--- src/rtl/mem_arb_pkg.sv ---
// Shared encodings for the CPU/host RAM port arbiter: sequencer states,
// access-owner codes and default geometry.
package mem_arb_pkg;

  localparam int DEF_AW = 8;
  localparam int DEF_DW = 16;

  typedef enum logic [1:0] {
    IDLE   = 2'b00,
    ACCESS = 2'b01,
    RESP   = 2'b10,
    ACK    = 2'b11
  } state_t;

  typedef enum logic [1:0] {
    OWN_NONE = 2'b00,
    OWN_CPU  = 2'b01,
    OWN_HOST = 2'b10
  } owner_t;

endpackage

--- src/rtl/rr_arbiter2.sv ---
// Two-way round-robin pick: req[0]=CPU, req[1]=host. A tie goes to the
// requester that did not win last time.
module rr_arbiter2
  import mem_arb_pkg::*;
(
  input  logic [1:0] req,
  input  owner_t     last_owner,
  output logic [1:0] grant
);

  always_comb begin
    grant = '0;
    if (req == 2'b11) begin
      grant = (last_owner == OWN_CPU) ? 2'b10 : 2'b01;
    end else begin
      grant = req;
    end
  end

endmodule

--- src/rtl/mem_port_arbiter.sv ---
// Shares one single-port RAM between the CPU and host ports through a
// 4-state IDLE/ACCESS/RESP/ACK sequencer; host_halt locks out new CPU grants.
module mem_port_arbiter
  import mem_arb_pkg::*;
#(
  parameter int AW = DEF_AW,
  parameter int DW = DEF_DW
) (
  input  logic          clk,
  input  logic          rst,
  input  logic          cpu_req,
  input  logic          cpu_we,
  input  logic [AW-1:0] cpu_addr,
  input  logic [DW-1:0] cpu_wdata,
  output logic [DW-1:0] cpu_rdata,
  output logic          cpu_ack,
  input  logic          host_req,
  input  logic          host_we,
  input  logic [AW-1:0] host_addr,
  input  logic [DW-1:0] host_wdata,
  output logic [DW-1:0] host_rdata,
  output logic          host_ack,
  input  logic          host_halt,
  output logic          mem_en,
  output logic          mem_we,
  output logic [AW-1:0] mem_addr,
  output logic [DW-1:0] mem_wdata,
  input  logic [DW-1:0] mem_rdata,
  output logic [1:0]    owner
);

  state_t     state, state_next;
  owner_t     owner_q, last_owner;
  logic       cur_we;
  logic [1:0] eligible, grant;

  assign owner = owner_q;

  rr_arbiter2 u_rr (
    .req       (eligible),
    .last_owner(last_owner),
    .grant     (grant)
  );

  always_comb begin
    eligible[0] = cpu_req & ~cpu_ack & ~host_halt;
    eligible[1] = host_req & ~host_ack;
    state_next  = state;
    case (state)
      IDLE:    if (|eligible) state_next = ACCESS;
      ACCESS:  state_next = RESP;
      RESP:    state_next = ACK;
      ACK:     state_next = IDLE;
      default: state_next = IDLE;
    endcase
  end

  always_ff @(posedge clk) begin
    if (rst) state <= IDLE;
    else     state <= state_next;
  end

  // Every RAM-facing and port-facing output is a register loaded at a fixed
  // sequencer step, so mem_en and the acks are single-cycle by construction.
  always_ff @(posedge clk) begin
    if (rst) begin
      mem_en     <= 1'b0;
      mem_we     <= 1'b0;
      mem_addr   <= '0;
      mem_wdata  <= '0;
      cpu_ack    <= 1'b0;
      host_ack   <= 1'b0;
      cpu_rdata  <= '0;
      host_rdata <= '0;
      cur_we     <= 1'b0;
      owner_q    <= OWN_NONE;
      last_owner <= OWN_HOST;
    end else begin
      mem_en   <= 1'b0;
      mem_we   <= 1'b0;
      cpu_ack  <= 1'b0;
      host_ack <= 1'b0;
      case (state)
        IDLE: begin
          if (|eligible) begin
            mem_en <= 1'b1;
            if (grant[0]) begin
              mem_we     <= cpu_we;
              cur_we     <= cpu_we;
              mem_addr   <= cpu_addr;
              mem_wdata  <= cpu_wdata;
              owner_q    <= OWN_CPU;
              last_owner <= OWN_CPU;
            end else begin
              mem_we     <= host_we;
              cur_we     <= host_we;
              mem_addr   <= host_addr;
              mem_wdata  <= host_wdata;
              owner_q    <= OWN_HOST;
              last_owner <= OWN_HOST;
            end
          end
        end
        RESP: begin
          if (owner_q == OWN_CPU) begin
            cpu_ack <= 1'b1;
            if (!cur_we) cpu_rdata <= mem_rdata;
          end else begin
            host_ack <= 1'b1;
            if (!cur_we) host_rdata <= mem_rdata;
          end
        end
        ACK:     owner_q <= OWN_NONE;
        default: ;
      endcase
    end
  end

endmodule

--- config.mk ---
export PLATFORM = ihp-sg13g2
export DESIGN_NAME = mem_port_arbiter
export DESIGN_NICKNAME = d
export VERILOG_FILES = /design/src/rtl/mem_arb_pkg.sv /design/src/rtl/rr_arbiter2.sv /design/src/rtl/mem_port_arbiter.sv
export SDC_FILE = /design/constraint.sdc
export NUM_CORES = 1
export LEC_CHECK = 0
export BUFFER_PORTS_ARGS = -buffer_cell sg13g2_buf_2
export CAP_MARGIN = 20
export CORE_MARGIN = 20
export CORE_UTILIZATION = 51
export CTS_CLUSTER_DIAMETER = 30
export DETAILED_ROUTE_END_ITERATION = 6
export GPL_TIMING_DRIVEN = 0
export MAX_ROUTING_LAYER = Metal4
export PLACE_DENSITY = 0.85
export SLEW_MARGIN = 20
export SYNTH_ARGS = -nofsm -noshare
export SYNTH_HDL_FRONTEND = slang
export SYNTH_SLANG_ARGS = --single-unit
--- constraint.sdc ---
create_clock -name clk -period 1.4 [get_ports clk]
set_clock_uncertainty 0.15 [all_clocks]
set_input_delay 0.07 -clock clk [delete_from_list [all_inputs] [get_ports clk]]
set_output_delay 0.07 -clock clk [all_outputs]
set_load 0.1 [all_outputs]
--- ihp-sg13g2_excerpts/config.mk ---
# From ihp-sg13g2/config.mk (excerpt)
# The design's config.mk overrides what is set with ?=.
export DONT_USE_CELLS += \
sg13g2_lgcp_1 \
sg13g2_sighold \
sg13g2_slgcp_1 \
sg13g2_dfrbp_2
export MIN_ROUTING_LAYER    ?= Metal2
export MAX_ROUTING_LAYER    ?= Metal5
--- ihp-sg13g2_excerpts/tech.lef ---
# From ihp-sg13g2/lef/sg13g2_tech.lef (excerpt)
LAYER Metal2
  TYPE ROUTING ;
  DIRECTION VERTICAL ;
  PITCH 0.48 ;
  WIDTH 0.20 ;
END Metal2
LAYER Metal3
  TYPE ROUTING ;
  DIRECTION HORIZONTAL ;
  PITCH 0.42 ;
  WIDTH 0.20 ;
END Metal3
LAYER Metal4
  TYPE ROUTING ;
  DIRECTION VERTICAL ;
  PITCH 0.48 ;
  WIDTH 0.20 ;
END Metal4
LAYER Metal5
  TYPE ROUTING ;
  DIRECTION HORIZONTAL ;
  PITCH 0.42 ;
  WIDTH 0.20 ;
END Metal5
# From ihp-sg13g2/lef/sg13g2_stdcell.lef (excerpt)
SITE CoreSite
  CLASS CORE ;
  SIZE 0.48 BY 3.78 ;
END CoreSite
--- ihp-sg13g2_excerpts/setRC.tcl ---
# From ihp-sg13g2/setRC.tcl (excerpt)
# Resistance in kohm and capacitance in pF, per um of wire. Final timing uses extracted values instead.
set_layer_rc -layer Metal2 -resistance 2.53519E-03 -capacitance 1.69121E-04
set_layer_rc -layer Metal3 -resistance 1.54329E-03 -capacitance 1.82832E-04
set_layer_rc -layer Metal4 -resistance 6.31424E-04 -capacitance 1.66454E-04
set_layer_rc -layer Metal5 -resistance 6.84051E-04 -capacitance 8.57431E-05
set_wire_rc -signal -resistance 2.07259E-03 -capacitance 1.73072E-04
set_wire_rc -clock -resistance 2.48603E-03 -capacitance 1.44812E-04
--- ihp-sg13g2_excerpts/cells.lib ---
/* Parts of the Liberty data used for synthesis and timing (excerpt, values as in the source).
   Cells: for some kinds of gate, the type with the most total area after synthesis (run 1). Some
   cells of the worst setup path after synthesis (run 1) are included. Delay tables are given for
   some arcs of that path, cut to the rows and columns near its slews and loads. The other tables
   are samples, cut to their first index points. Other cells, attributes and tables are omitted. */
/* ihp-sg13g2/lib/sg13g2_stdcell_typ_1p20V_25C.lib */
library (sg13g2_stdcell_typ_1p20V_25C) {
  delay_model : table_lookup;
  capacitive_load_unit (1,pf);
  leakage_power_unit : "1pW";
  time_unit : "1ns";
  voltage_unit : "1V";
  input_threshold_pct_fall : 50;
  input_threshold_pct_rise : 50;
  nom_temperature : 25;
  nom_voltage : 1.2;
  output_threshold_pct_fall : 50;
  output_threshold_pct_rise : 50;
  slew_lower_threshold_pct_fall : 20;
  slew_lower_threshold_pct_rise : 20;
  slew_upper_threshold_pct_fall : 80;
  slew_upper_threshold_pct_rise : 80;
  operating_conditions (sg13g2_stdcell_typ_1p20V_25C) {
    process : 1;
    temperature : 25;
    voltage : 1.2;
  }
  power_lut_template (POWER_7x7ds1) {
    variable_1 : input_transition_time;
    variable_2 : total_output_net_capacitance;
  }
  lu_table_template (TIMING_DELAY_7x7ds1) {
    variable_1 : input_net_transition;
    variable_2 : total_output_net_capacitance;
  }
  power_lut_template (passive_POWER_7x1ds1) {
    variable_1 : input_transition_time;
  }
  cell (sg13g2_a21oi_1) {
    area : 9.072;
    cell_leakage_power : 114.477;
    pin (Y) {
      direction : "output";
      function : "!((A1*A2)+B1)";
      internal_power () {
        related_pin : "B1";
        rise_power (POWER_7x7ds1) {
          index_1 ("0.0186, 0.0966");
          index_2 ("0.001, 0.0234, 0.039");
          values ( \
            "0.00220478, 0.00264468, 0.0026041", \
            "0.00214634, 0.00240001, 0.00244723" \
          );
        }
      }
    }
    pin (A1) {
      direction : "input";
      capacitance : 0.00301392;
    }
    pin (A2) {
      direction : "input";
      capacitance : 0.00304949;
    }
    pin (B1) {
      direction : "input";
      capacitance : 0.00287829;
    }
  }
  cell (sg13g2_a21oi_2) {
    area : 14.5152;
    pin (Y) {
      direction : "output";
      function : "!((A1*A2)+B1)";
      timing () {
        related_pin : "A1";
        timing_sense : negative_unate;
        timing_type : combinational;
        cell_rise (TIMING_DELAY_7x7ds1) {
          index_1 ("0.0186, 0.0966, 0.174");
          index_2 ("0.001, 0.0468");
          values ( \
            "0.0426892, 0.17852", \
            "0.0672979, 0.210893", \
            "0.0802396, 0.238021" \
          );
        }
      }
    }
    pin (A1) {
      direction : "input";
      capacitance : 0.00581304;
    }
    pin (A2) {
      direction : "input";
      capacitance : 0.00608028;
    }
    pin (B1) {
      direction : "input";
      capacitance : 0.00564011;
    }
  }
  cell (sg13g2_and2_1) {
    area : 9.072;
    pin (X) {
      direction : "output";
      function : "(A*B)";
      timing () {
        related_pin : "A";
        timing_sense : positive_unate;
        timing_type : combinational;
        cell_rise (TIMING_DELAY_7x7ds1) {
          index_1 ("0.174, 0.3294");
          index_2 ("0.001, 0.0234");
          values ( \
            "0.119611, 0.190195", \
            "0.149466, 0.222967" \
          );
        }
      }
    }
    pin (A) {
      direction : "input";
      capacitance : 0.00254256;
    }
    pin (B) {
      direction : "input";
      capacitance : 0.00253612;
    }
  }
  cell (sg13g2_buf_8) {
    area : 23.5872;
    pin (X) {
      direction : "output";
      function : "A";
      timing () {
        related_pin : "A";
        timing_sense : positive_unate;
        timing_type : combinational;
        cell_rise (TIMING_DELAY_7x7ds1) {
          index_1 ("0.0186, 0.0966");
          index_2 ("0.001, 0.1872, 0.312");
          values ( \
            "0.0558704, 0.128711, 0.172578", \
            "0.0936785, 0.167695, 0.211413" \
          );
        }
      }
    }
    pin (A) {
      direction : "input";
      capacitance : 0.00856578;
    }
  }
  cell (sg13g2_dfrbpq_1) {
    area : 48.9888;
    cell_leakage_power : 510.516;
    pin (Q) {
      direction : "output";
      function : "IQ";
    }
    pin (CLK) {
      direction : "input";
      capacitance : 0.00276968;
      internal_power () {
        rise_power (passive_POWER_7x1ds1) {
          index_1 ("0.0186, 0.0966");
          values ( \
            "0.0110468, 0.0106605" \
          );
        }
      }
    }
    pin (D) {
      direction : "input";
      capacitance : 0.00141962;
    }
    pin (RESET_B) {
      direction : "input";
      capacitance : 0.00508666;
    }
    ff (IQ,IQN) {
      clear : "RESET_B'";
      clocked_on : "CLK";
      next_state : "D";
    }
  }
  cell (sg13g2_inv_1) {
    area : 5.4432;
    cell_leakage_power : 63.0032;
    pin (Y) {
      direction : "output";
      function : "!(A)";
    }
    pin (A) {
      direction : "input";
      capacitance : 0.00286745;
    }
  }
  cell (sg13g2_mux2_1) {
    area : 18.144;
    cell_leakage_power : 246.339;
    pin (X) {
      direction : "output";
      function : "(!S*A0)+(S*A1)";
    }
    pin (A0) {
      direction : "input";
      capacitance : 0.00278055;
    }
    pin (A1) {
      direction : "input";
      capacitance : 0.00288461;
    }
    pin (S) {
      direction : "input";
      capacitance : 0.00505031;
    }
  }
  cell (sg13g2_nand2_1) {
    area : 7.2576;
    cell_leakage_power : 81.2456;
    pin (Y) {
      direction : "output";
      function : "!(A*B)";
    }
    pin (A) {
      direction : "input";
      capacitance : 0.00288593;
    }
    pin (B) {
      direction : "input";
      capacitance : 0.00297812;
    }
  }
  cell (sg13g2_nor2b_1) {
    area : 9.072;
    pin (Y) {
      direction : "output";
      function : "!(A+!B_N)";
      timing () {
        related_pin : "B_N";
        timing_sense : positive_unate;
        timing_type : combinational;
        cell_rise (TIMING_DELAY_7x7ds1) {
          index_1 ("0.174, 0.3294, 0.6408, 1.263");
          index_2 ("0.001, 0.0234");
          values ( \
            "0.126989, 0.258726", \
            "0.15766, 0.290193", \
            "0.199678, 0.335331", \
            "0.257633, 0.399417" \
          );
        }
      }
    }
    pin (A) {
      direction : "input";
      capacitance : 0.00292348;
    }
    pin (B_N) {
      direction : "input";
      capacitance : 0.00226593;
    }
  }
}
# After elaboration in Yosys (flattened, before gate mapping)
# Index checks and enable logic that the tools add are counted.
[op_classes] n_eq_ne=7 muxes=13 n_bitwise=11 n_reduce_logical=10
[ops] cell="16-bit 2-to-1 mux" count=1
[ops] cell="8-bit 2-to-1 mux" count=1
[ops] cell="1-bit inverter" count=8
[ops] cell="2-bit one-hot mux with 4 select lines" count=1
[ops] cell="2-bit by 1-bit equality test with 1-bit output (second input constant)" count=3
[ops] cell="2-bit equality test (second input constant)" count=3
[ops] cell="1-bit 2-to-1 mux" count=6
[ops] cell="2-bit 2-to-1 mux" count=3
[ops] cell="3-bit AND reduction" count=2
[ops] cell="2-bit OR reduction" count=3
[ops] cell="2-bit one-hot mux with 2 select lines" count=1
[ops] cell="2-bit AND reduction" count=2
[ops] cell="1-bit AND" count=3
[ops] cell="3-bit OR reduction" count=1
[ops] cell="2-bit zero test" count=1
[ops] cell="2-bit != test (second input constant)" count=1
[ops] cell="2-bit nonzero test" count=1
[totals] register_bits=67 elab_cells=53 inputBits=71 output_inout_bits=62

# Longest topological paths before layout
# Gate-level depths: netlist (run 1).
[logic_depth] depth_word=8 ltp_mapped=7 ltp_nobuf=5

# Cells and area by module
# From an unflattened synthesis (run 1), not the netlist that was laid out.
[hier_totals] cells_unflattened=336 area_unflattened_um2=6034.7
[by_module_without_submodules] module="mem_port_arbiter" instances=1 cells_each=331 area_per_inst_um2=5989.3 seq_area_each_um2=3282.2
[by_module_without_submodules] module="rr_arbiter2" instances=1 cells_each=5 area_per_inst_um2=45.4 seq_area_each_um2=0.0

# Worst setup path after synthesis (run 1)
# Ideal clock, no wire load.
[synth_path] path_kind="reg-to-reg" from="reg owner_q[0], in the netlist owner[0]" to="reg cpu_rdata[10]" setup_slack_ns=-0.007 period_less_slack_ns=1.407 setup_ns=0.126 t_required_ns=1.124 t_arrival_ns=1.131 path_stages_with_launch=7 n_path_buf=2 cell_sequence="dfrbpq_1 > nor2b_1 > and2_1 > buf_8 > buf_16 > nand2_2 > a21oi_2"
[synth_via] elab_chain_cells=2
[synth_rtl] item="start: declaration" line="mem_port_arbiter.sv:33" text="owner_t owner_q, last_owner;"
[synth_rtl] item="start signal: assignment" line="mem_port_arbiter.sv:76" text="owner_q <= OWN_NONE;"
[synth_rtl] item="start signal: assignment" line="mem_port_arbiter.sv:92" text="owner_q <= OWN_CPU;"
[synth_rtl] item="start signal: assignment" line="mem_port_arbiter.sv:99" text="owner_q <= OWN_HOST;"
[synth_rtl] item="2-bit by 1-bit equality test with 1-bit output" line="mem_port_arbiter.sv:105" text="if (owner_q == OWN_CPU) begin"
[synth_rtl] item="3-bit AND reduction (no source line)"
[synth_rtl] item="end signal: assignment" line="mem_port_arbiter.sv:107" text="if (!cur_we) cpu_rdata <= mem_rdata;"
[synth_rtl] item="end: declaration" line="mem_port_arbiter.sv:15" text="output logic [DW-1:0] cpu_rdata,"
# No other way between the ends.
# A chain may end at the register's enable or synchronous reset.

# Worst setup path in the final report (run 1)
[layout_path] from="in host_halt" to="reg mem_addr[4]"
[layout_via] elab_chain_cells=5 word_cells_on_any_way=7 classes_between="eq/ne: 1; mux: 2; bitwise: 2; reduce/logical: 2"
[layout_rtl] item="start: declaration" line="mem_port_arbiter.sv:23" text="input logic host_halt,"
[layout_rtl] item="1-bit inverter (*)" line="mem_port_arbiter.sv:46" text="eligible[0] = cpu_req & ~cpu_ack & ~host_halt;"
[layout_rtl] item="1-bit AND (*)" line="mem_port_arbiter.sv:46"
[layout_rtl] item="2-bit equality test" line="rr_arbiter2.sv:13" text="if (req == 2'b11) begin"
[layout_rtl] item="1-bit 2-to-1 mux" line="rr_arbiter2.sv:13"
[layout_rtl] item="8-bit 2-to-1 mux" line="mem_port_arbiter.sv:87" text="if (grant[0]) begin"
[layout_rtl] item="end signal: assignment" line="mem_port_arbiter.sv:90" text="mem_addr <= cpu_addr;"
[layout_rtl] item="end signal: assignment" line="mem_port_arbiter.sv:97" text="mem_addr <= host_addr;"
[layout_rtl] item="end: declaration" line="mem_port_arbiter.sv:26" text="output logic [AW-1:0] mem_addr,"
# Every way passes the cells marked *; elsewhere a longest branch is shown, timed or not.

# The excerpt's cells in the synthesized netlist (run 1)
[synth_cell_usage] lib_cell="dfrbpq_1" count=67 total_area_um2=3282.2
[synth_cell_usage] lib_cell="a21oi_1" count=53 total_area_um2=480.8
[synth_cell_usage] lib_cell="mux2_1" count=25 total_area_um2=453.6
[synth_cell_usage] lib_cell="nand2_1" count=57 total_area_um2=413.7
[synth_cell_usage] lib_cell="inv_1" count=53 total_area_um2=288.5
[synth_cell_usage] lib_cell="buf_8" count=7 total_area_um2=165.1
[synth_cell_usage] lib_cell="a21oi_2" count=11 total_area_um2=159.7
[synth_cell_usage] lib_cell="nor2b_1" count=5 total_area_um2=45.4
[synth_cell_usage] lib_cell="and2_1" count=2 total_area_um2=18.1
[synth_cell_usage] lib_cell="types not in the excerpt (18)" count=73 total_area_um2=747.4
[synth_cell_usage] lib_cell="all cells" count=353 total_area_um2=6054.5

# Worst setup path after synthesis (run 1), arc by arc
# Ideal clock, no wire load.
[synth_path_start] path_kind="reg-to-reg" launch_clk_at_ns=0.0000
[synth_arcs] lib_cell="dfrbpq_1" arc="CLK->Q" edges="rise->rise" in_slew_ns=0.0000 load_cap_pF=0.1108 arc_delay_ns=0.4549
[synth_arcs] lib_cell="nor2b_1" arc="B_N->Y" edges="rise->rise" in_slew_ns=0.4534 load_cap_pF=0.0170 arc_delay_ns=0.2699
[synth_arcs] lib_cell="and2_1" arc="A->X" edges="rise->rise" in_slew_ns=0.2033 load_cap_pF=0.0087 arc_delay_ns=0.1497
[synth_arcs] lib_cell="buf_8" arc="A->X" edges="rise->rise" in_slew_ns=0.0538 load_cap_pF=0.0359 arc_delay_ns=0.0867
[synth_arcs] lib_cell="buf_16" arc="A->X" edges="rise->rise" in_slew_ns=0.0327 load_cap_pF=0.0595 arc_delay_ns=0.0744
[synth_arcs] lib_cell="nand2_2" arc="B->Y" edges="rise->fall" in_slew_ns=0.0293 load_cap_pF=0.0059 arc_delay_ns=0.0476
[synth_arcs] lib_cell="a21oi_2" arc="A1->Y" edges="fall->rise" in_slew_ns=0.0306 load_cap_pF=0.0014 arc_delay_ns=0.0477
[synth_path_end] t_arrival_ns=1.1309 t_required_ns=1.1239 setup_slack_ns=-0.0070

==> results.txt, run 1 <==
- Total inserted antenna cells: 0
- Net switching is 25.96% of the power.
* Synthesized-area fraction occupied by xor and xnor cells: 0%
- Die outline area: 22190 um2
- Register area: 3284 um2
- Ratio of final minimum period to clock period: 97.57%
* Combinational cell fraction of total power: 20.9%
* Net count, final: 735
- Worst path arrival time: 1410 ps
- Entering global routing, the biggest net connects 17 pins.
* Violated checks: max-fanout violations
- In this run the worst hold path is classified as in -> reg.
- Post-layout min period: 1366 ps
* Residual antenna-violating net count after detailed routing: 0
* DR DRC count: 0
- The number of max-slew violations in the final report is 0.
- For this design the top-level I/O count stands at 133.
- Per-cell routed wire length: 28.71 um
* Netlist Area Pre-Place: 6055 um2
* Critical Setup Path Class: in -> reg
- The flow ran to the end, but the final reports show violations.
- Fraction of final layout cells with drive strength greater than 1: 30.37%
* Max-fanout violation count: 1
- Remaining global-route overflow: 0
- GRT Total Usage: 16.45%
- Area growth from synthesis to final layout: 58.35%
- Library cell contributing the largest single delay on the critical path: sg13g2_dlygate4sd3_1
* Number of vias after detailed routing: 3770
- Starting Density: 52.73%
- A synthesized cell averages 17.15 um2.
- Maximum clock path buffer count: 2
- In the synthesized netlist the dominant register cell turns out to be sg13g2_dfrbpq_1.
* Total number of H-tree levels: 4
- In this run the cell area measured after placement is 7855 um2.
- Mux cell area share after synthesis: 7.492%
- VDD sags by at most 6.589 mV.
* Lkg Pwr: 217.5 nW
* Vertical die dimension: 149.0 um
- Top-area cell type share of the netlist area: 54.21%
- Filler cell count in the final layout: 370
- For the worst setup path, the data required time is 1450 ps.
* Largest area contributor in the synthesized netlist: sg13g2_dfrbpq_1
* Vias in the first global route: 3692
- Routability-driven placement finished with a final weighted congestion of 0.6805.
* HPWL Detailed: 11730 um
- Number of flip-flops and latches in the synthesized netlist: 67
* Initial antenna violation count: 0
- Most frequently used cell type in the post-synthesis netlist: sg13g2_dfrbpq_1
* Worst stage delay on the critical path: 380 ps
* Total routed wirelength: 19380 um
- Worst-path fanout max: 8
- First-pass GRT wire length: 28090 um
- In the final layout, the multi-input gates occupy 2159 um2.
* Simple-gate portion of the synthesized area: 12.71%
- Count of warnings emitted by yosys: 1
- The floorplan step set the die width to 149.0 um.
* Starting DRT DRC Count: 475
* P_int: 4.040 mW
- Once layout is done, the placed cells without fillers occupy 9587 um2.
- Using the TritonRoute via totals, the vias-per-cell ratio works out to 5.585.
- Number of max-cap violations: 0
* Sinks on the clock net: 67
- Synthesis produced a netlist whose cell count is 353.
- Finish-stage setup viols: 0
- Part of the total power dissipated in the clock network: 27.4%
- Cell types with the highest counts after synthesis: 67 x sg13g2_dfrbpq_1, 57 x sg13g2_nand2_1, 53 x sg13g2_a21oi_1, 53 x sg13g2_inv_1, 26 x sg13g2_o21ai_1
* Normalized max-slew margin: 90.58%
- For the worst-skew pair, the clock arrives at the later sink with an insertion delay of 330 ps.
- The number of hold violations in the final report came to 0.
* Finished Core Util: 83.50%
- Buffer type at the clock tree root: sg13g2_buf_4
* Worst Setup End Kind: flip-flop
* Share of the synthesized area in compound gates (AO/OA/AOI/OAI): 15.22%
- In this run, CTS created clock tree buffers numbering 17.
- Clock-pin slew was measured on the worst setup and hold paths at 30 ps.
- TritonCTS built the clock tree.
- CP Cell Sequence: dlygate4sd3_1, buf_2, nor2_2, a21o_1, and2_1, buf_4, buf_8, buf_4, o21ai_1, a21oi_2
* Count of TritonRoute iterations in the first routing pass: 4
* Post-synth cell types: 27
- For this design the ratio of total power to cell area is 569.2 nW/um2.
- Buffers placed on the I/O ports in this run total 131.
- Overall power consumption: 5.457 mW
- During tapcell insertion the tool placed 0 well taps.
- The total area inside the core boundary comes to 11480 um2.
- Switching power of the nets: 1.417 mW
- Number of standard-cell rows in the floorplan: 28
* Startpoint type of the worst setup path: primary input
- Synth top area cells: sg13g2_dfrbpq_1 54%, sg13g2_a21oi_1 7.9%, sg13g2_mux2_1 7.5%
- Slew at the pin closest to its max-slew limit: 236.1 ps
- In this design, the critical path's most frequently occurring cell is sg13g2_buf_4.
* Part of the Yosys area used for sequential elements: 54.21%
* Portion of total power attributed to sequential cells: 51.6%
- Dominant combinational cell family by area after synthesis: compound AO/OA/AOI/OAI gates
- Timing would allow up to 732.1 MHz.
==> layout by cell type (no fill, tap or decap), drive strengths merged, types with 6 or more instances in the layout <==
| cell type | count |
|---|---|
| a21oi | 64 |
| buf | 193 |
| dfrbpq | 67 |
| dlygate4sd3 | 71 |
| inv | 66 |
| mux2 | 25 |
| nand2 | 69 |
| nor2 | 7 |
| nor2b | 6 |
| o21ai | 26 |
| tiehi | 67 |
==> critical path, delay by kind of cell <==
kind,cells,cell delay [ps]
compound gates,3,370
simple gates,2,190
buf+inv,5,780
==> layout make-up <==
cell class	count	area share, %
multi-input cells	211	22.52
clock inverters	13	0.7381
plain buffers	21	3.463
inverters	53	3.009
flip-flops and latches	67	34.25
repair buffers	226	26.85
tie cells	67	5.072
clock buffers	17	4.088
==> path summary, 6_finish.rpt <==
| kind | from | end | slack [ps] | depth (start not counted) |
|---|---|---|---|---|
| setup / recovery | host_halt | mem_addr[4] | 30 | 10 |
| hold reg to reg | host_rdata[14] | host_rdata[14] | 150 | 2 |
| hold / removal | host_req | owner[1] | 40 | 5 |
| setup reg to reg | cpu_ack | mem_addr[4] | 30 | 8 |
==> sequential cells by signal, indices dropped and copies added (netlist names) <==
signal,count
host_ack,1
mem_wdata,16
mem_we,1
owner,2
mem_en,1
state,2
cpu_rdata,16
last_owner,2
host_rdata,16
cpu_ack,1
mem_addr,8
cur_we,1
==> per-layer routing <==
| metal | vias to the layer above | track usage, % | routed length [um] |
|---|---|---|---|
| Metal5 | - | - | 0 |
| Metal1 | 1757 | - | - |
| Metal4 | 0 | 1.099 | 1805 |
| Metal2 | 1764 | 33.09 | 10260 |
| Metal3 | 249 | 15.47 | 7319 |
==> cells by family after synthesis <==
| kind of cell | Yosys count |
|---|---|
| AOI/OAI and AO/OA | 94 |
| and+or+nand+nor | 92 |
| buffers and inverters | 74 |
| DFF | 67 |
| muxes | 25 |
| other | 1 |
==> power groups by stage <==
stage / clock, mW / sequential (mW) / combinational [mW]
CTS: 1.48 / 2.81 / 1.07
global placement: 0 / 2.83 / 0.910
finish: 1.50 / 2.82 / 1.14
floorplan: 0 / 3.23 / 0.279
detailed placement: 0 / 2.83 / 0.943
global route: 1.59 / 2.82 / 1.20
==> stage by stage <==
stage / hold WS [ps] / setup TNS [ps] / setup WS, ps / cells
after floorplan: 19.18 / 0 / 32.08 / 419
after global placement: 94.01 / 0 / 189.0 / 550
after detailed placement: 98.82 / -777.6 / -87.10 / 568
after CTS: 11.16 / -7.326 / -7.326 / 670
after global routing: 42.55 / -37.28 / -14.06 / 675
final: 38.53 / 0 / 34.04 / 675
==> repair_timing <==
item	in CTS	in global routing
endpoints found under the hold margin	62	0
pin swaps	1	1
setup endpoints to repair	17	44
hold buffers	71	0
setup buffers	1	5
resized for setup	1	19
Power figures use the tool's default switching activity.
==> inputs of run 2 (changes only) <==
ABC_AREA = 1   (was default)
==> results.txt, run 2 <==
- The insertion delay to the later sink of the worst-skew pair is 330 ps (about the same).
- Lkg Pwr: 199.2 nW (-8.4%)
* Count of TritonRoute iterations in the first routing pass: 4 (unchanged)
- Launching instance or port of the critical path: owner[1]
- Crit-path leading delay family: buffers and inverters
* DR DRC count: 0 (unchanged)
- P per Cell Area: 575.8 nW/um2 (+1.2%)
- The number of buffers added by the clock tree synthesis step is 17 (unchanged).
* HP Start: host_req
- The number of max-slew violations in the final report is 0 (unchanged).
* Part of the total power dissipated in the clock network: 26.4% (-1.0 points)
- The starting DRC count in detailed routing came to 255 (-46%).
* Number of hold-slack violations in the final timing report: 0 (unchanged)
* Register area: 3288 um2 (+0.11%)
- Number of vias after detailed routing: 3767 (-0.080%)
- The total track usage came to 15.11% (-1.3 points).
- The share of power burned in combinational logic is 22.4% (+1.5 points).
- The synthesized flop and latch total was 67 (unchanged).
- The number of endpoints failing setup at the final stage came to 0 (unchanged).
- The proportion of netlist area held by the largest area contributor was 54.39% (+0.18 points).
- Sinks on the clock net: 67 (unchanged)
* FF-to-FF End: host_rdata[9]
- Fraction of final layout cells with drive strength greater than 1: 24.08% (-6.3 points)
- The flow ran to the end, but the final reports show violations.
- Worst Path Buf+Inv: 5 (unchanged)
* Overall power consumption: 5.535 mW (+1.4%)
- Library cell contributing the largest single delay on the critical path: sg13g2_dfrbpq_2
- Reg2reg start: owner[1]
* Area of combinational cells with multiple inputs: 2538 um2 (+18%)
- CP Cell Sequence: inv_1, nand2_2, nor2b_2, buf_2, buf_4, buf_2, buf_4, nand3_1, a21oi_2
- The number of max-fanout violations in the final report is 1 (unchanged).
* Data required, critical path: 1450 ps (about the same)
* Total number of H-tree levels: 4 (unchanged)
* Remaining global-route overflow: 0 (unchanged)
* Per-cell routed wire length: 23.88 um (-17%)
- The die height was 148.8 um (-0.12%).
- Post-synth cell types: 17 (-37%)
* Worst stage delay on the critical path: 180 ps (-200 ps)
* Worst path arrival time: 1370 ps (-40 ps)
* Number of standard cells in the layout, taps in and fillers out: 735 (+8.9%)
* RSZ-0062 raised after global routing: false
- Normalized max-slew margin: 90.81% (+0.22 points)
- Hold worst-path end: mem_addr[2]
- The share of the core filled with cells came to 83.72% (+0.22 points).
- Among all flip-flop cells after synthesis, the most frequent one is sg13g2_dfrbpq_1.
* Worst Setup End Kind: flip-flop
* Reg2reg path depth: 9 (+1)
- Pre-CTS worst setup slack: -148.0 ps (-60.94 ps)
- Netlist Area Pre-Place: 6035 um2 (-0.33%)
- Count of warnings emitted by yosys: 1 (unchanged)
* Total inserted antenna cells: 0 (unchanged)
* Count of pins on the block boundary: 133 (unchanged)
- The number of nets with antenna violations after routing is 0 (unchanged).
* Tap cell count: 0 (unchanged)
- The cell count of the worst hold path is 8 (+3).
- The sequential share of the synthesized area was 54.39% (+0.18 points).
* Number of cells after detailed placement: 628 (+11%)
- The proportion of total power due to net switching is 26.09% (+0.13 points).
- In this run the worst hold path is classified as in -> reg.
* Ratio of final minimum period to clock period: 94.01% (-3.6 points)
- Vias per std cell: 5.125 (-8.2%)
- Critical Setup Path Class: reg -> reg
- WHS: 71.77 ps (+33.24 ps)
- HPWL Detailed: 12220 um (+4.2%)
* TritonCTS clock tree: built
- Routability congestion estimate: 0.7008 (+3.0%)
- Maximum number of pins on one net before global-route repair: 17 (unchanged)
- The core area is 11480 um2 (unchanged).
* Top flop regs: cpu_rdata (16), host_rdata (16), mem_wdata (16)
- Vias in the first global route: 3750 (+1.6%)
- Initial antenna violation count: 0 (unchanged)
* Mean cell area of the mapped netlist: 14.86 um2 (-13%)
- The count of port buffers added during placement is 131 (unchanged).
- Among all cell types in the netlist, the one instantiated most often is sg13g2_nand2_1.
- The maximum fanout along the worst path is 8 (unchanged).
- The routed wire length was 17550 um (-9.4%).
* Violated checks: max-fanout violations
- Worst-case setup margin in the final layout: 83.91 ps (+49.87 ps)
* Total negative slack: 0 ps (unchanged)
- First-pass GRT wire length: 26270 um (-6.5%)
* Number of max-cap violations: 0 (unchanged)
- Number of standard-cell rows in the floorplan: 28 (unchanged)
* DP Area: 7887 um2 (+0.42%)
- Die outline area: 22140 um2 (-0.24%)
- Worst reg-to-reg setup slack: 80 ps (+50 ps)
- Filler cell count in the final layout: 436 (+18%)
- CTS placed an instance of sg13g2_buf_4 at the clock tree root.
- Chip Width: 148.8 um (-0.12%)
- Sorting the synthesized cells by area gives the leading types as sg13g2_dfrbpq_1 54%, sg13g2_nand2_1 12%, sg13g2_nand3_1 6.5%.
- Syn Inst Count: 406 (+15%)
- Final cell area excluding filler cells: 9613 um2 (+0.26%)
- The clock transition at the registers of the reported paths was 30 ps (about the same).
- The top cell types in the final layout, fill and taps aside, are 140 x sg13g2_buf_2, 99 x sg13g2_nand2_1, 70 x sg13g2_dlygate4sd3_1, 67 x sg13g2_tiehi, 64 x sg13g2_dfrbpq_1.
- The internal power was 4.091 mW (+1.3%).
* Achievable frequency: 759.8 MHz (+3.8%)
* Switching power of the nets: 1.444 mW (+1.9%)
* Slew at the pin closest to its max-slew limit: 230.5 ps (-5.634 ps)
* Starting Density: 52.56% (-0.17 points)
- Startpoint type of the worst setup path: flip-flop
- Largest area contributor in the synthesized netlist: sg13g2_dfrbpq_1
- Commonest non-fill, non-tap cell in the layout: sg13g2_buf_2
- Counting instances in the post-synthesis netlist gives the leading cell types as 100 x sg13g2_nand2_1, 67 x sg13g2_dfrbpq_1, 50 x sg13g2_nor2_1.
- Relative to the synthesized area, the layout overhead comes to 59.29%.
- The post-layout minimum cycle time is 1316 ps (-49.87 ps).
* Portion of total power attributed to sequential cells: 51.2% (-0.4 points)
* Maximum clock path buffer count: 2 (unchanged)
- Net count, final: 795 (+8.2%)
* Peak supply drop: 6.938 mV (+5.3%)
[run 2: cell count changes in the layout (fill, tap and decap cells not counted), sizes merged, moves of 3 or more]
cell / previous run / this run
nand3: 0 / 43
a21oi: 64 / 19
a22oi: 3 / 0
nor2: 7 / 50
inv: 66 / 23
nand2: 69 / 104
mux2: 25 / 0
nor2b: 6 / 41
buf: 193 / 204
o21ai: 26 / 16
nand2b: 2 / 25
[run 2: worst max-delay path by stage]
stage                    end  slack (ps)  depth (start not counted)
6_report       host_rdata[9]          80                          9
5_1_grt        mem_wdata[13]           2                          9
4_1_cts         mem_wdata[3]           5                          9
3_5_place_dp   host_rdata[9]        -150                         10
3_3_place_gp    mem_wdata[0]          80                          6
2_1_floorplan   mem_wdata[0]          10                          8
[run 2: power groups by stage]
stage	logic (mW)	clock network (mW)	registers, mW
floorplan	0.323	0	3.31
global placement	1.03	0	2.85
detailed placement	1.07	0	2.86
CTS	1.20	1.48	2.83
global route	1.31	1.56	2.84
finish	1.24	1.46	2.84
[run 2: timing repair]
item | CTS | global route
pin swaps | 3 | 2
hold buffers | 70 | 0
gates cloned | 0 | 0
endpoints found under the hold margin | 61 | 0
setup buffers | 6 | 1
setup endpoints to repair | 28 | 29
resized for setup | 8 | 14
[run 2: kinds of logic (layout without fill, tap and decap cells)]
group	count (synthesis)	count (layout)	share of synthesized area (%)
AO/OA/AOI/OAI	35	35	5.352
buffers and inverters	34	297	3.848
flip-flops	67	67	54.39
other	1	67	0.1203
AND/OR/NAND/NOR	269	269	36.29
[run 2: worst reg2reg max path, delay by kind of cell (launching register included)]
kind	cells	stage delay, ps
compound gates	1	100
flops	1	180
buf+inv	5	480
simple gates	3	270
[run 2: area by class of cell]
class	count	share of cell area, %
clock inverter	13	0.7361
inverter	10	0.5663
sequential	67	34.20
buffer	24	1.869
clock buffer	17	4.077
multi-input combinational	304	26.41
tie	67	5.059
timing repair buffer	233	27.09
[run 2: metal layers]
layer | wire length, um | up-vias | GRT usage (%) | share of wire [%]
Metal3 | 6868 | 136 | 14.25 | 39
Metal2 | 9621 | 1712 | 29.91 | 55
Metal4 | 1060 | 0 | 1.464 | 6.0
Metal1 | - | 1919 | - | -
Metal5 | 0 | - | - | 0
==> inputs of run 3 (changes only) <==
SLEW_MARGIN = 25   (was 20)
clock period = 1.5 ns   (was 1.4 ns; I/O delays follow)
==> results.txt, run 3 (synthesized netlist as in run 2, its figures left out) <==
- Starting Density: 52.56% (unchanged)
- The width of the die came to 148.8 um (unchanged).
- The critical path in this run is classified as reg -> reg.
* Capturing instance or port of the critical path: mem_addr[1]
* Worst-path fanout max: 8 (unchanged)
* Floorplan Core Area: 11480 um2 (unchanged)
- RSZ-0062 raised after global routing: false
- The insertion delay to the later sink of the worst-skew pair was 330 ps (about the same).
- Startpoint type of the worst setup path: flip-flop
- Net count, final: 798 (+0.38%)
- Data required, critical path: 1570 ps (+120 ps)
- The number of antenna violations at the first check in global routing is 0 (unchanged).
- Outcome: finished with violations
* Most frequent cells in the layout: 140 x sg13g2_buf_2, 100 x sg13g2_nand2_1, 74 x sg13g2_dlygate4sd3_1, 67 x sg13g2_dfrbpq_1, 67 x sg13g2_tiehi
- Commonest non-fill, non-tap cell in the layout: sg13g2_buf_2
* Remaining global-route overflow: 0 (unchanged)
- The top-level port count was 133 (unchanged).
* Number of max-cap violations: 0 (unchanged)
- The die height is 148.8 um (unchanged).
- Reg2reg start: host_ack
* Violated checks: max-fanout violations
* Tap cell count: 0 (unchanged)
- The largest net degree at the start of global routing was 17 (unchanged).
- CTS buffer count: 17 (unchanged)
- Per-cell routed wire length: 24.24 um (+1.5%)
* Pre-CTS worst setup slack: -24.79 ps (+123.2 ps)
- The portion of the clock cycle consumed by the worst path in the final layout was 95.27% (+1.3 points).
- The largest registers in the layout are cpu_rdata (16), host_rdata (16), mem_wdata (16).
- The number of detailed-routing iterations run before antenna repair came to 4 (unchanged).
- Fraction of final layout cells with drive strength greater than 1: 22.49% (-1.6 points)
- Achievable frequency: 699.8 MHz (-7.9%)
- The most critical setup path has its startpoint at host_ack.
* Worst-case setup margin in the final layout: 71.02 ps (-12.89 ps)
- The worst max-slew margin expressed relative to the limit came to 90.87% (about the same).
* Maximum clock path buffer count: 2 (unchanged)
- The count of port buffers added during placement is 131 (unchanged).
* Path class of the lowest-slack min-delay path: in -> reg
- The root buffer cell chosen for the clock tree is sg13g2_buf_4.
* Number of vias after detailed routing: 3745 (-0.58%)
- Number of standard-cell rows in the floorplan: 28 (unchanged)
- The endpoint identified for the worst register-to-register timing path is mem_addr[1].
- GRT Total Usage: 15.57% (+0.45 points)
- Worst Hold Depth: 7 (-1)
* Total routed wirelength: 17890 um (+1.9%)
- Total number of H-tree levels: 4 (unchanged)
* Vias in the first global route: 3849 (+2.6%)
- HPWL Detailed: 12250 um (+0.25%)
* TritonCTS clock tree: built
- Starting DRT DRC Count: 297 (+16%)
- The register-to-register setup slack was 70 ps (about the same).
* Number of hold-slack violations in the final timing report: 0 (unchanged)
- The first-pass GRT wire length is 27240 um (+3.7%).
- Sinks on the clock net: 67 (unchanged)
- The number of nets with antenna violations after routing came to 0 (unchanged).
- Vias per std cell: 5.075 (-0.99%)
- Die outline area: 22140 um2 (unchanged)
- Clock slew at reported path FFs: 30 ps (about the same)
- The DRC violation count after routing is 0 (unchanged).
- The share of the core filled with cells is 83.83% (+0.11 points).
* Lkg Pwr: 198.1 nW (-0.53%)
* Finish-stage setup viols: 0 (unchanged)
* Area growth from synthesis to final layout: 59.50%
* Worst path arrival time: 1500 ps (+130 ps)
- The post-layout minimum cycle time is 1429 ps (+112.9 ps).
- Reg2reg path depth: 9 (unchanged)
- The worst voltage drop across the vdd grid is 17.70 mV (+160%).
- Max-fanout violation count: 1 (unchanged)
- The antenna diode instance count is 0 (unchanged).
* Slew Viols, Final: 0 (unchanged)
- Routability congestion estimate: 0.6935 (-1.0%)
- The power density of the placed cells was 536.3 nW/um2 (-6.9%).
* Worst Setup End Kind: flip-flop
- The slew at the pin closest to its max-slew limit was 229.0 ps (-1.528 ps).
-- run 3: cell type report --
type | count | area [um2]
plain buffers | 24 | 177.8
clock buffers | 17 | 391.9
clock inverters | 13 | 70.76
fillers | 432 | 1856
inverters | 10 | 54.43
multi-input cells | 304 | 2513
flip-flops and latches | 67 | 3282
tie cells | 67 | 486.3
repair buffers | 236 | 2649
-- run 3: critical path: stages (launching register included) --
cell and delay (ps):
sg13g2_dfrbpq_1 180, sg13g2_nor2_1 120, sg13g2_inv_1 90, sg13g2_a21oi_2 100, sg13g2_buf_2 140, sg13g2_buf_1 120
sg13g2_buf_1 180, sg13g2_nand2_1 110, sg13g2_nor2b_1 80, sg13g2_nor2_1 50
-- run 3: worst min-delay path by stage --
| stage | start | end | slack (ps) |
|---|---|---|---|
| floorplan | mem_rdata[10] | cpu_rdata[10] | 40 |
| global placement | mem_rdata[2] | cpu_rdata[2] | 110 |
| detailed placement | mem_rdata[6] | cpu_rdata[6] | 110 |
| CTS | host_halt | mem_addr[2] | 20 |
| global route | host_halt | mem_addr[2] | 50 |
| finish | host_halt | mem_addr[2] | 20 |
-- run 3: repair_timing --
| item | CTS | global route |
|---|---|---|
| endpoints found under the setup margin | 8 | 28 |
| setup buffers | 1 | 5 |
| gates resized for setup | 1 | 7 |
| pin swaps | 1 | 2 |
| hold buffers | 74 | 0 |
| hold endpoints to repair | 60 | 0 |
-- run 3: per-layer routing --
layer   global-route usage, %  vias to the layer above  wire (um)
Metal3                  13.96                      133       6754
Metal1                      -                     1934          -
Metal4                  1.358                        0       1098
Metal5                      -                        -          0
Metal2                  31.90                     1678      10040
-- run 3: report_power, final --
part	switching [mW]	internal, mW
clock	0.536	0.829
sequential	0.0466	2.60
combinational	0.770	0.384
total	1.35	3.81
-- run 3: per-stage QoR --
step                total power [mW]  setup TNS, ps  instance area (um2)  cells  hold WS (ps)
detailed placement             3.664         -84.22                 7884    628         114.2
floorplan                      3.388              0                 6514    472         37.76
global placement               3.617              0                 7702    603         111.3
finish                         5.162              0                 9625    738         16.72
CTS                            5.132              0                 9564    733         22.01
global route                   5.323              0                 9625    738         49.77
